==> config.mk <==
export PLATFORM = ihp-sg13g2
export DESIGN_NAME = reg_write_ctrl
export DESIGN_NICKNAME = d
export VERILOG_FILES = /design/src/rtl/reg_write_ctrl.sv
export SDC_FILE = /design/constraint.sdc
export NUM_CORES = 1
export LEC_CHECK = 0
export BUFFER_PORTS_ARGS = -buffer_cell sg13g2_buf_2
export CAP_MARGIN = 20
export CORE_MARGIN = 20
export CORE_UTILIZATION = 55
export DETAILED_ROUTE_END_ITERATION = 7
export GPL_ROUTABILITY_DRIVEN = 0
export PLACE_DENSITY = 0.92
export SLEW_MARGIN = 30
export SYNTH_ARGS = -nofsm -noshare
export SYNTH_HDL_FRONTEND = slang
export SYNTH_SLANG_ARGS = --single-unit
export TNS_END_PERCENT = 10
==> constraint.sdc <==
create_clock -name clk -period 5.2 [get_ports clk]
set_input_delay 1.04 -clock clk [delete_from_list [all_inputs] [get_ports clk]]
set_output_delay 1.04 -clock clk [all_outputs]
set_load 0.02 [all_outputs]
==> src/rtl/reg_write_ctrl.sv <==
// Switch-driven write controller for the register bank: debounces a key press, reads the target
// register, merges the switch byte into one lane and issues a single-cycle write strobe.
module reg_write_ctrl #(
  parameter int unsigned DATA_W          = 16,
  parameter int unsigned ADDR_W          = 4,
  parameter int unsigned DEBOUNCE_CYCLES = 500000
) (
  input  logic              clk,
  input  logic              reset,
  input  logic              key_n,
  input  logic [ADDR_W-1:0] sw_addr,
  input  logic [7:0]        sw_byte,
  input  logic              sw_hi,
  output logic [ADDR_W-1:0] rd_addr,
  input  logic [DATA_W-1:0] rd_data,
  output logic              wr_en,
  output logic [ADDR_W-1:0] wr_addr,
  output logic [DATA_W-1:0] wr_data,
  output logic              busy,
  output logic [7:0]        write_count
);

  localparam int unsigned CntW = $clog2(DEBOUNCE_CYCLES);
  localparam logic [CntW-1:0] CntMax = CntW'(DEBOUNCE_CYCLES - 1);

  typedef enum logic [2:0] {
    StIdle,
    StDebounce,
    StRead1,
    StRead2,
    StWrite,
    StRelease
  } state_e;

  state_e state_q, state_d;
  logic [CntW-1:0] cnt_q, cnt_d;
  logic key_m, key_s;
  logic [7:0] hold_byte;
  logic hold_hi;
  logic capture, load_wr, inc_count;
  logic [DATA_W-1:0] merged;

  // Two-flop synchronizer; idles released so reset never looks like a press.
  always_ff @(posedge clk or posedge reset) begin
    if (reset) begin
      key_m <= 1'b1;
      key_s <= 1'b1;
    end else begin
      key_m <= key_n;
      key_s <= key_m;
    end
  end

  always_comb begin
    state_d   = state_q;
    cnt_d     = cnt_q;
    capture   = 1'b0;
    load_wr   = 1'b0;
    inc_count = 1'b0;
    unique case (state_q)
      StIdle: begin
        if (!key_s) begin
          state_d = StDebounce;
          cnt_d   = CntW'(1);
        end
      end
      StDebounce: begin
        if (key_s) begin
          state_d = StIdle;
          cnt_d   = '0;
        end else if (cnt_q == CntMax) begin
          state_d = StRead1;
          cnt_d   = '0;
          capture = 1'b1;
        end else begin
          cnt_d = cnt_q + CntW'(1);
        end
      end
      StRead1: state_d = StRead2;
      StRead2: begin
        state_d = StWrite;
        load_wr = 1'b1;
      end
      StWrite: begin
        state_d   = StRelease;
        inc_count = 1'b1;
      end
      StRelease: begin
        if (!key_s) begin
          cnt_d = '0;
        end else if (cnt_q == CntMax) begin
          state_d = StIdle;
          cnt_d   = '0;
        end else begin
          cnt_d = cnt_q + CntW'(1);
        end
      end
      default: begin
        state_d = StIdle;
        cnt_d   = '0;
      end
    endcase
  end

  always_comb begin
    merged = rd_data;
    if (hold_hi) merged[DATA_W-1 -: 8] = hold_byte;
    else         merged[7:0]           = hold_byte;
  end

  // rd_addr doubles as the captured-address holding register.
  always_ff @(posedge clk or posedge reset) begin
    if (reset) begin
      state_q     <= StIdle;
      cnt_q       <= '0;
      hold_byte   <= '0;
      hold_hi     <= 1'b0;
      rd_addr     <= '0;
      wr_addr     <= '0;
      wr_data     <= '0;
      write_count <= '0;
    end else begin
      state_q <= state_d;
      cnt_q   <= cnt_d;
      if (capture) begin
        hold_byte <= sw_byte;
        hold_hi   <= sw_hi;
        rd_addr   <= sw_addr;
      end
      if (load_wr) begin
        wr_addr <= rd_addr;
        wr_data <= merged;
      end
      if (inc_count) write_count <= write_count + 8'd1;
    end
  end

  assign wr_en = (state_q == StWrite);
  assign busy  = (state_q != StIdle);

endmodule

== Word-level counts from Yosys, hierarchy flattened ==
Cells that the tools add are included.
Operators by class
  reduce and logical (&&, ||, !) cells: 5
  $lt $le $gt $ge: 0
  bitwise logic cells: 1
  add/sub/neg operators: 2
  equality and inequality tests: 10
  div/mod/pow operators: 0
  multiplexer cells: 18
  shift operators: 0
  multiply operators: 0
Operators with widths (number)
  19-bit two-way mux: 4
  19-bit case mux with 4 select lines: 1
  19-bit by 1-bit adder with 19-bit output (second input constant): 1
  19-bit == test (second input constant): 1
  3-bit case mux with 6 select lines: 1
  8-bit two-way mux: 2
  3-bit two-way mux: 5
  8-bit by 1-bit adder with 8-bit output (second input constant): 1
  3-bit by 2-bit == test with 1-bit output (second input constant): 2
  3-bit == test (second input constant): 2
  2-bit inequality test (second input constant): 3
  1-bit two-way mux: 5
  4-bit AND reduction: 1
  3-bit by 1-bit == test with 1-bit output (second input constant): 1
  3-bit logical NOT: 1
  3-bit inequality test (second input constant): 1
  3-bit nonzero test: 1
  3-bit OR reduction: 1
  2-bit AND reduction: 1
  1-bit inverter: 1
Word-level totals
  word-level logic and storage cells: 46
  RAM bits: 0
  register bits after elaboration: 65
  input port bits: 32
  latch bits: 0
  output and inout bits: 34
  memory bits (read-only): 0
  memories: 0

== Longest topological paths before layout ==
Gate-level depths: netlist of the first run.
  depth after elaboration: 4
  mapped depth: 9
  mapped depth without buffers: 5

== Worst setup path before layout of the first run ==
OpenSTA, ideal clock, no wires.
  path type: reg2out
  start point: register state_q[1]
  end point: output wr_en
  path buffers: 1
  stages on the path, launching flop included: 4
  path slack: 3.588 ns
  arrival: 0.572 ns
  data required time: 4.160 ns
  cell sequence: dfrbpq_1 > buf_4 > nor2_1 > and2_1
Between the ends
  longest elaborated chain between the ends: 1
Ends and longest elaborated chain
  start: declaration: line 35  | state_e state_q, state_d;
  start signal: assignment: line 114  | state_q <= StIdle;
  start signal: assignment: line 123  | state_q <= state_d;
  3-bit == test: line 138  | assign wr_en = (state_q == StWrite);
  end: declaration: line 16  | output logic wr_en,
No other way between the ends.

== Worst setup path after layout of the first run ==
  start point: register state_q[0]
  end point: output wr_en
Same word-level chain as after synthesis.

==> results of run 1 <==
sequential cells by signal (all words and copies together), names as in the netlist:
signal	cells
hold_byte	8
wr_data	16
cnt_q	19
hold_hi	1
rd_addr	4
key_s	1
key_m	1
state_q	3
wr_addr	4
write_count	8
logic make-up after synthesis:
| family | Yosys count |
|---|---|
| AO/OA/AOI/OAI | 64 |
| XOR/XNOR | 15 |
| buffers and inverters | 28 |
| flip-flops | 65 |
| multiplexers | 17 |
| AND/OR/NAND/NOR | 130 |
cells in the mapped netlist (5+ instances only):
cell type,count,area share
a21oi_1,40,0.063
and2_1,6,0.0095
buf_1,12,0.015
dfrbpq_1,65,0.56
inv_1,9,0.0086
mux2_1,17,0.054
nand2_1,25,0.032
nand2b_1,9,0.014
nand3_1,13,0.021
nand4_1,12,0.023
nor2_1,28,0.035
nor2b_1,18,0.029
nor3_1,5,0.0079
nor4_1,5,0.0095
o21ai_1,18,0.029
xnor2_1,5,0.013
xor2_1,10,0.025
critical path, delay by kind of cell, from the launching register on:
kind                   cells  cell delay, ns
AND/OR/NAND/NOR            2            0.35
flip-flops                 1            0.22
buffers and inverters      1            0.11
worst max-delay path by stage:
| stage | to | startpoint |
|---|---|---|
| after floorplan | cnt_q[0] | reset |
| after CTS | wr_en | state_q[0] |
| after global routing | wr_en | state_q[0] |
| final | wr_en | state_q[0] |
| after detailed placement | write_count[5] | reset |
| after global placement | write_count[6] | reset |
layout make-up:
type | instances | area, sq um
repair buffers | 93 | 793
clock inverters | 15 | 81.6
clock buffers | 17 | 392
inverters | 9 | 49.0
fillers | 449 | 3210
multi-input cells | 226 | 2290
flip-flops and latches | 65 | 3180
stage by stage:
stage	total power, mW	area [sq um]	cells
detailed placement	0.714	6320	393
finish	1.09	6790	425
CTS	1.09	6790	425
global placement	0.712	6320	393
floorplan	0.700	5730	319
global route	1.12	6790	425
routing by layer:
metal	share of wire	global-route usage	vias to the layer above	wire length, um
Metal5	0.0016	0	-	17
Metal4	0.047	0.00141	3	484
Metal3	0.43	0.113	90	4490
Metal2	0.52	0.182	1162	5330
Metal1	-	-	1353	-
power by group through the flow:
stage | Combinational (mW) | Sequential (mW) | Clock (mW)
floorplan | 0.0259 | 0.674 | 0
global route | 0.0451 | 0.668 | 0.404
CTS | 0.0409 | 0.667 | 0.384
finish | 0.0411 | 0.667 | 0.379
global placement | 0.0393 | 0.673 | 0
detailed placement | 0.0406 | 0.673 | 0
==> impl_metrics.tcl, run 1 <==
set metrics [dict create \
    diodes 0 \
    powerDensity_nw_per_um2 160 \
    synth.distinct_cells 31 \
    hp-start "key_m" \
    path_class "register to primary output" \
    root_buffer "buf_4" \
    core_sq_um 10000 \
    synth_xor_area_frac 0.0380 \
    antenna_found_initial 0 \
    tritoncts "built" \
    synthFlopType "dfrbpq_1" \
    tns_ns 0 \
    drt_iter0_drc 131 \
    cts_resized 0 \
    synth_comb_area_leader "simple AND/OR/NAND/NOR gates" \
    netSwitchingFraction 0.154 \
    synth_compound_area_frac 0.105 \
    worstPathCellList "nor2_1 -> and2_1 -> buf_2" \
    slowest_delay_ns 0.22 \
    dieArea_sq_um 20200 \
    final_cell_mix "dfrbpq_1, buf_2, a21oi_1" \
    cts_buffer_depth 2 \
    power_frac_clock 0.348 \
    rr_startpoint "state_q[2]" \
    via_per_inst 6.14 \
    synth.net_count 351 \
    internal_power_uw 920 \
    layout.nets 444 \
    synth.avg_cell_area_sq_um 18.0 \
    synth_area_sq_um 5730 \
    grt-ovfl-total 0 \
    dp_slack_ns 3.08 \
    setup_viol 0 \
    synth-simple-area-share 0.203 \
    hold_buffers 0 \
    drive_gt1_frac 0.202 \
    critical_path_required_ns 4.16 \
    reg2reg_slack_ns 3.58 \
    min_period_over_period 0.394 \
    vias 2608 \
    syn_to_final_growth_pct 18.5 \
    port_buffers 65 \
    min_period_ns 2.05 \
    worstPathArrival_ns 1.01 \
    cts_buffers 17 \
    drcViolationCount 0 \
    clock_latency_ns 0.32 \
    syn_inst 319 \
    status "complete, but fails checks" \
    rsz0062_at_grt "no" \
    end_kind "primary output" \
    tap_cells 0 \
    relSlewSlack 0.875 \
    grtUsageTotal 0.0721 \
    hold_path_depth 0 \
    fin_skew_ns 0.00233 \
    worst_pin_slew_ns 0.314 \
    fanout_violations 1 \
    path_clk_slew_ns 0.03 \
    hp-class "register to register" \
    ys_ff_latch 65 \
    die_h_um 142 \
    cp-start-kind "register" \
    cp_max_fo 7 \
    initial_core_util 0.573 \
    fmax_mhz 488 \
    grt_max_degree 17 \
    clock-sinks 65 \
    wl_per_cell_um 24.3 \
    fp.dieW_um 142 \
    ys_warn_count 1 \
    ant_nets 0 \
    placementRows 26 \
    finalWorstSetupSlack_ns 3.15 \
    synth.area.mux_share 0.0538 \
    rr_endpoint "wr_data[8]" \
    grt_pass1_wl_um 16500 \
    seqPwrFrac 0.614 \
    fin_util 0.679 \
    p_comb_frac 0.038 \
    critPathSlowestCell "dfrbpq_1" \
    finalMaxSlewViolations 0 \
    cts_setup_buffers 0 \
    hpwl_um 7960 \
    io_pins 66 \
    ir_drop_v 0.00155 \
    first_pass_iters 4 \
    worstHoldEndpoint "key_s" \
    failed_checks "max-fanout violations" \
    grt_pass1_vias 2624 \
    ys_seq_area_frac 0.556 \
    hold_violations 0 \
    drt-total-wl_um 10300 \
    whs_ns 0.193 \
    htreeDepth 4 \
    maxCapViolations 0 \
    p_sw_uw 167 \
    reg2reg_depth 8 \
    p_leak_nw 251 \
]
(Power assumes the default switching activity.)
==> inputs of run 2 (changes only) <==
clock period = 2.03 ns   (was 5.2 ns; I/O delays follow)
==> run 2 against run 1 <==
  * The flow still finishes with violations (max-fanout violations)
  * Register-to-register slack worse by 3.2 ns
  * Clock skew up 0.0027 ns
  * Die area unchanged
  * Power rose to 2.6 times the previous value
  * Non-clock buffer count up 4
  * First-iteration DRC count up 85%
  * Global-route usage up 1.0 points
  * Largest power group unchanged
  * Core utilization up 0.62 points
  * Clock power rose to 2.7 times the previous value
  * Worst hold slack worse by 0.011 ns
  * Final cell count up 0.94%
==> impl_metrics.tcl, run 2 (synthesis results as in run 1) <==
set metrics [dict create \
    fp.dieW_um 142 \
    layout.nets 448 \
    first_pass_iters 4 \
    p_leak_nw 246 \
    rsz0062_at_grt "no" \
    hpwl_um 8220 \
    drt_iter0_drc 242 \
    fin_cells 429 \
    cp-start-kind "register" \
    grt-ovfl-total 0 \
    wl_metal4_um 596 \
    port_buffers 65 \
    tap_cells 0 \
    min_period_over_period 0.814 \
    min_period_ns 1.65 \
    cp_max_fo 8 \
    grt_max_degree 17 \
    status "complete, but fails checks" \
    multiInputGateArea_sq_um 2290 \
    cts_setup_buffers 0 \
    ant_nets 0 \
    path_clk_slew_ns 0.03 \
    dpl-instance-area_sq_um 6380 \
    dpl.cell_count 397 \
    die_h_um 142 \
    relSlewSlack 0.819 \
    antenna_found_initial 0 \
    worstPathArrival_ns 1.86 \
    wl_metal3_um 4770 \
    setup_viol 0 \
    cts_buffer_depth 2 \
    ir_drop_v 0.00669 \
    end_kind "register" \
    nFillCells 439 \
    drive_gt1_frac 0.205 \
    clock-sinks 65 \
    root_buffer "buf_4" \
    total_power_mw 2.83 \
    failed_checks "max-fanout violations" \
    hold_violations 0 \
    grt_pass1_vias 2693 \
    grt_pass1_wl_um 18200 \
    syn_to_final_growth_pct 19.6 \
    worst_pin_slew_ns 0.453 \
    clock_latency_ns 0.33 \
    reg2reg_slack_ns 0.38 \
    via_per_inst 6.40 \
    critical_path_required_ns 2.23 \
    drt-total-wl_um 11700 \
    vias 2746 \
    maxCapViolations 0 \
    final_cell_mix "dfrbpq_1, buf_2, a21oi_1" \
    tns_ns 0 \
    cts_buffers 17 \
    path_class "register to register" \
    io_pins 66 \
    fanout_violations 1 \
    largest_reg_flops 19 \
    placementRows 26 \
    core_sq_um 10000 \
    fmax_mhz 606 \
    grtUsageTotal 0.0825 \
    cts_resized 0 \
    finalMaxSlewViolations 0 \
    fin_area_sq_um 6850 \
    wl_per_cell_um 27.2 \
    hold_buffers 0 \
    dieArea_sq_um 20200 \
    diodes 0 \
    final-seq-area_sq_um 3180 \
    fin_util 0.685 \
    htreeDepth 4 \
    reg_top3 "cnt_q (19), wr_data (16)" \
    wl_metal2_um 6290 \
    tritoncts "built" \
    fin_skew_ns 0.00499 \
    drcViolationCount 0 \
    largest_register "cnt_q" \
    initial_core_util 0.573 \
    hp-class "input pin to register" \
    powerDensity_nw_per_um2 412 \
]
run 2: worst paths after layout:
check | startpoint | end | cells after the start
worst max register to register | cnt_q[1] | hold_hi | 6
max in group asynchronous | reset | hold_byte[5] | 4
worst min register to register | key_m | key_s | 0
min in group asynchronous | reset | cnt_q[14] | 2
worst max-delay path | cnt_q[1] | hold_hi | 6
worst min-delay path | key_n | key_m | 2
run 2: final cells by class:
class                      count  area share
clock buffer                  17      0.0572
clock inverter                15      0.0119
sequential                    65       0.465
inverter                       9     0.00715
multi-input combinational    226       0.334
timing repair buffer          97       0.125
run 2: report_power, final:
group | internal (mW) | switching, mW
combinational | 0.0466 | 0.0626
clock | 0.615 | 0.391
sequential | 1.70 | 0.0138
total | 2.36 | 0.467
run 2: critical path, cell delays in order (launching register included):
cell and delay [ns]:
dfrbpq_1 0.25, and4_1 0.21, and2_1 0.19, nand4_1 0.15, or3_1 0.28, buf_1 0.23, mux2_1 0.21
run 2: metal layers:
layer | up-vias | GRT usage | part of all wire
Metal1 | 1360 | - | -
Metal5 | - | 0 | 0.00034
Metal3 | 115 | 0.119 | 0.41
Metal2 | 1269 | 0.222 | 0.54
Metal4 | 2 | 0.00188 | 0.051
run 2: through the flow:
stage | hold slack, ns | setup slack, ns
6_report | 0.182 | 0.379
5_1_grt | 0.156 | 0.334
4_1_cts | 0.165 | 0.401
3_5_place_dp | 0.186 | 0.483
3_3_place_gp | 0.185 | 0.559
2_1_floorplan | 0.184 | 0.279
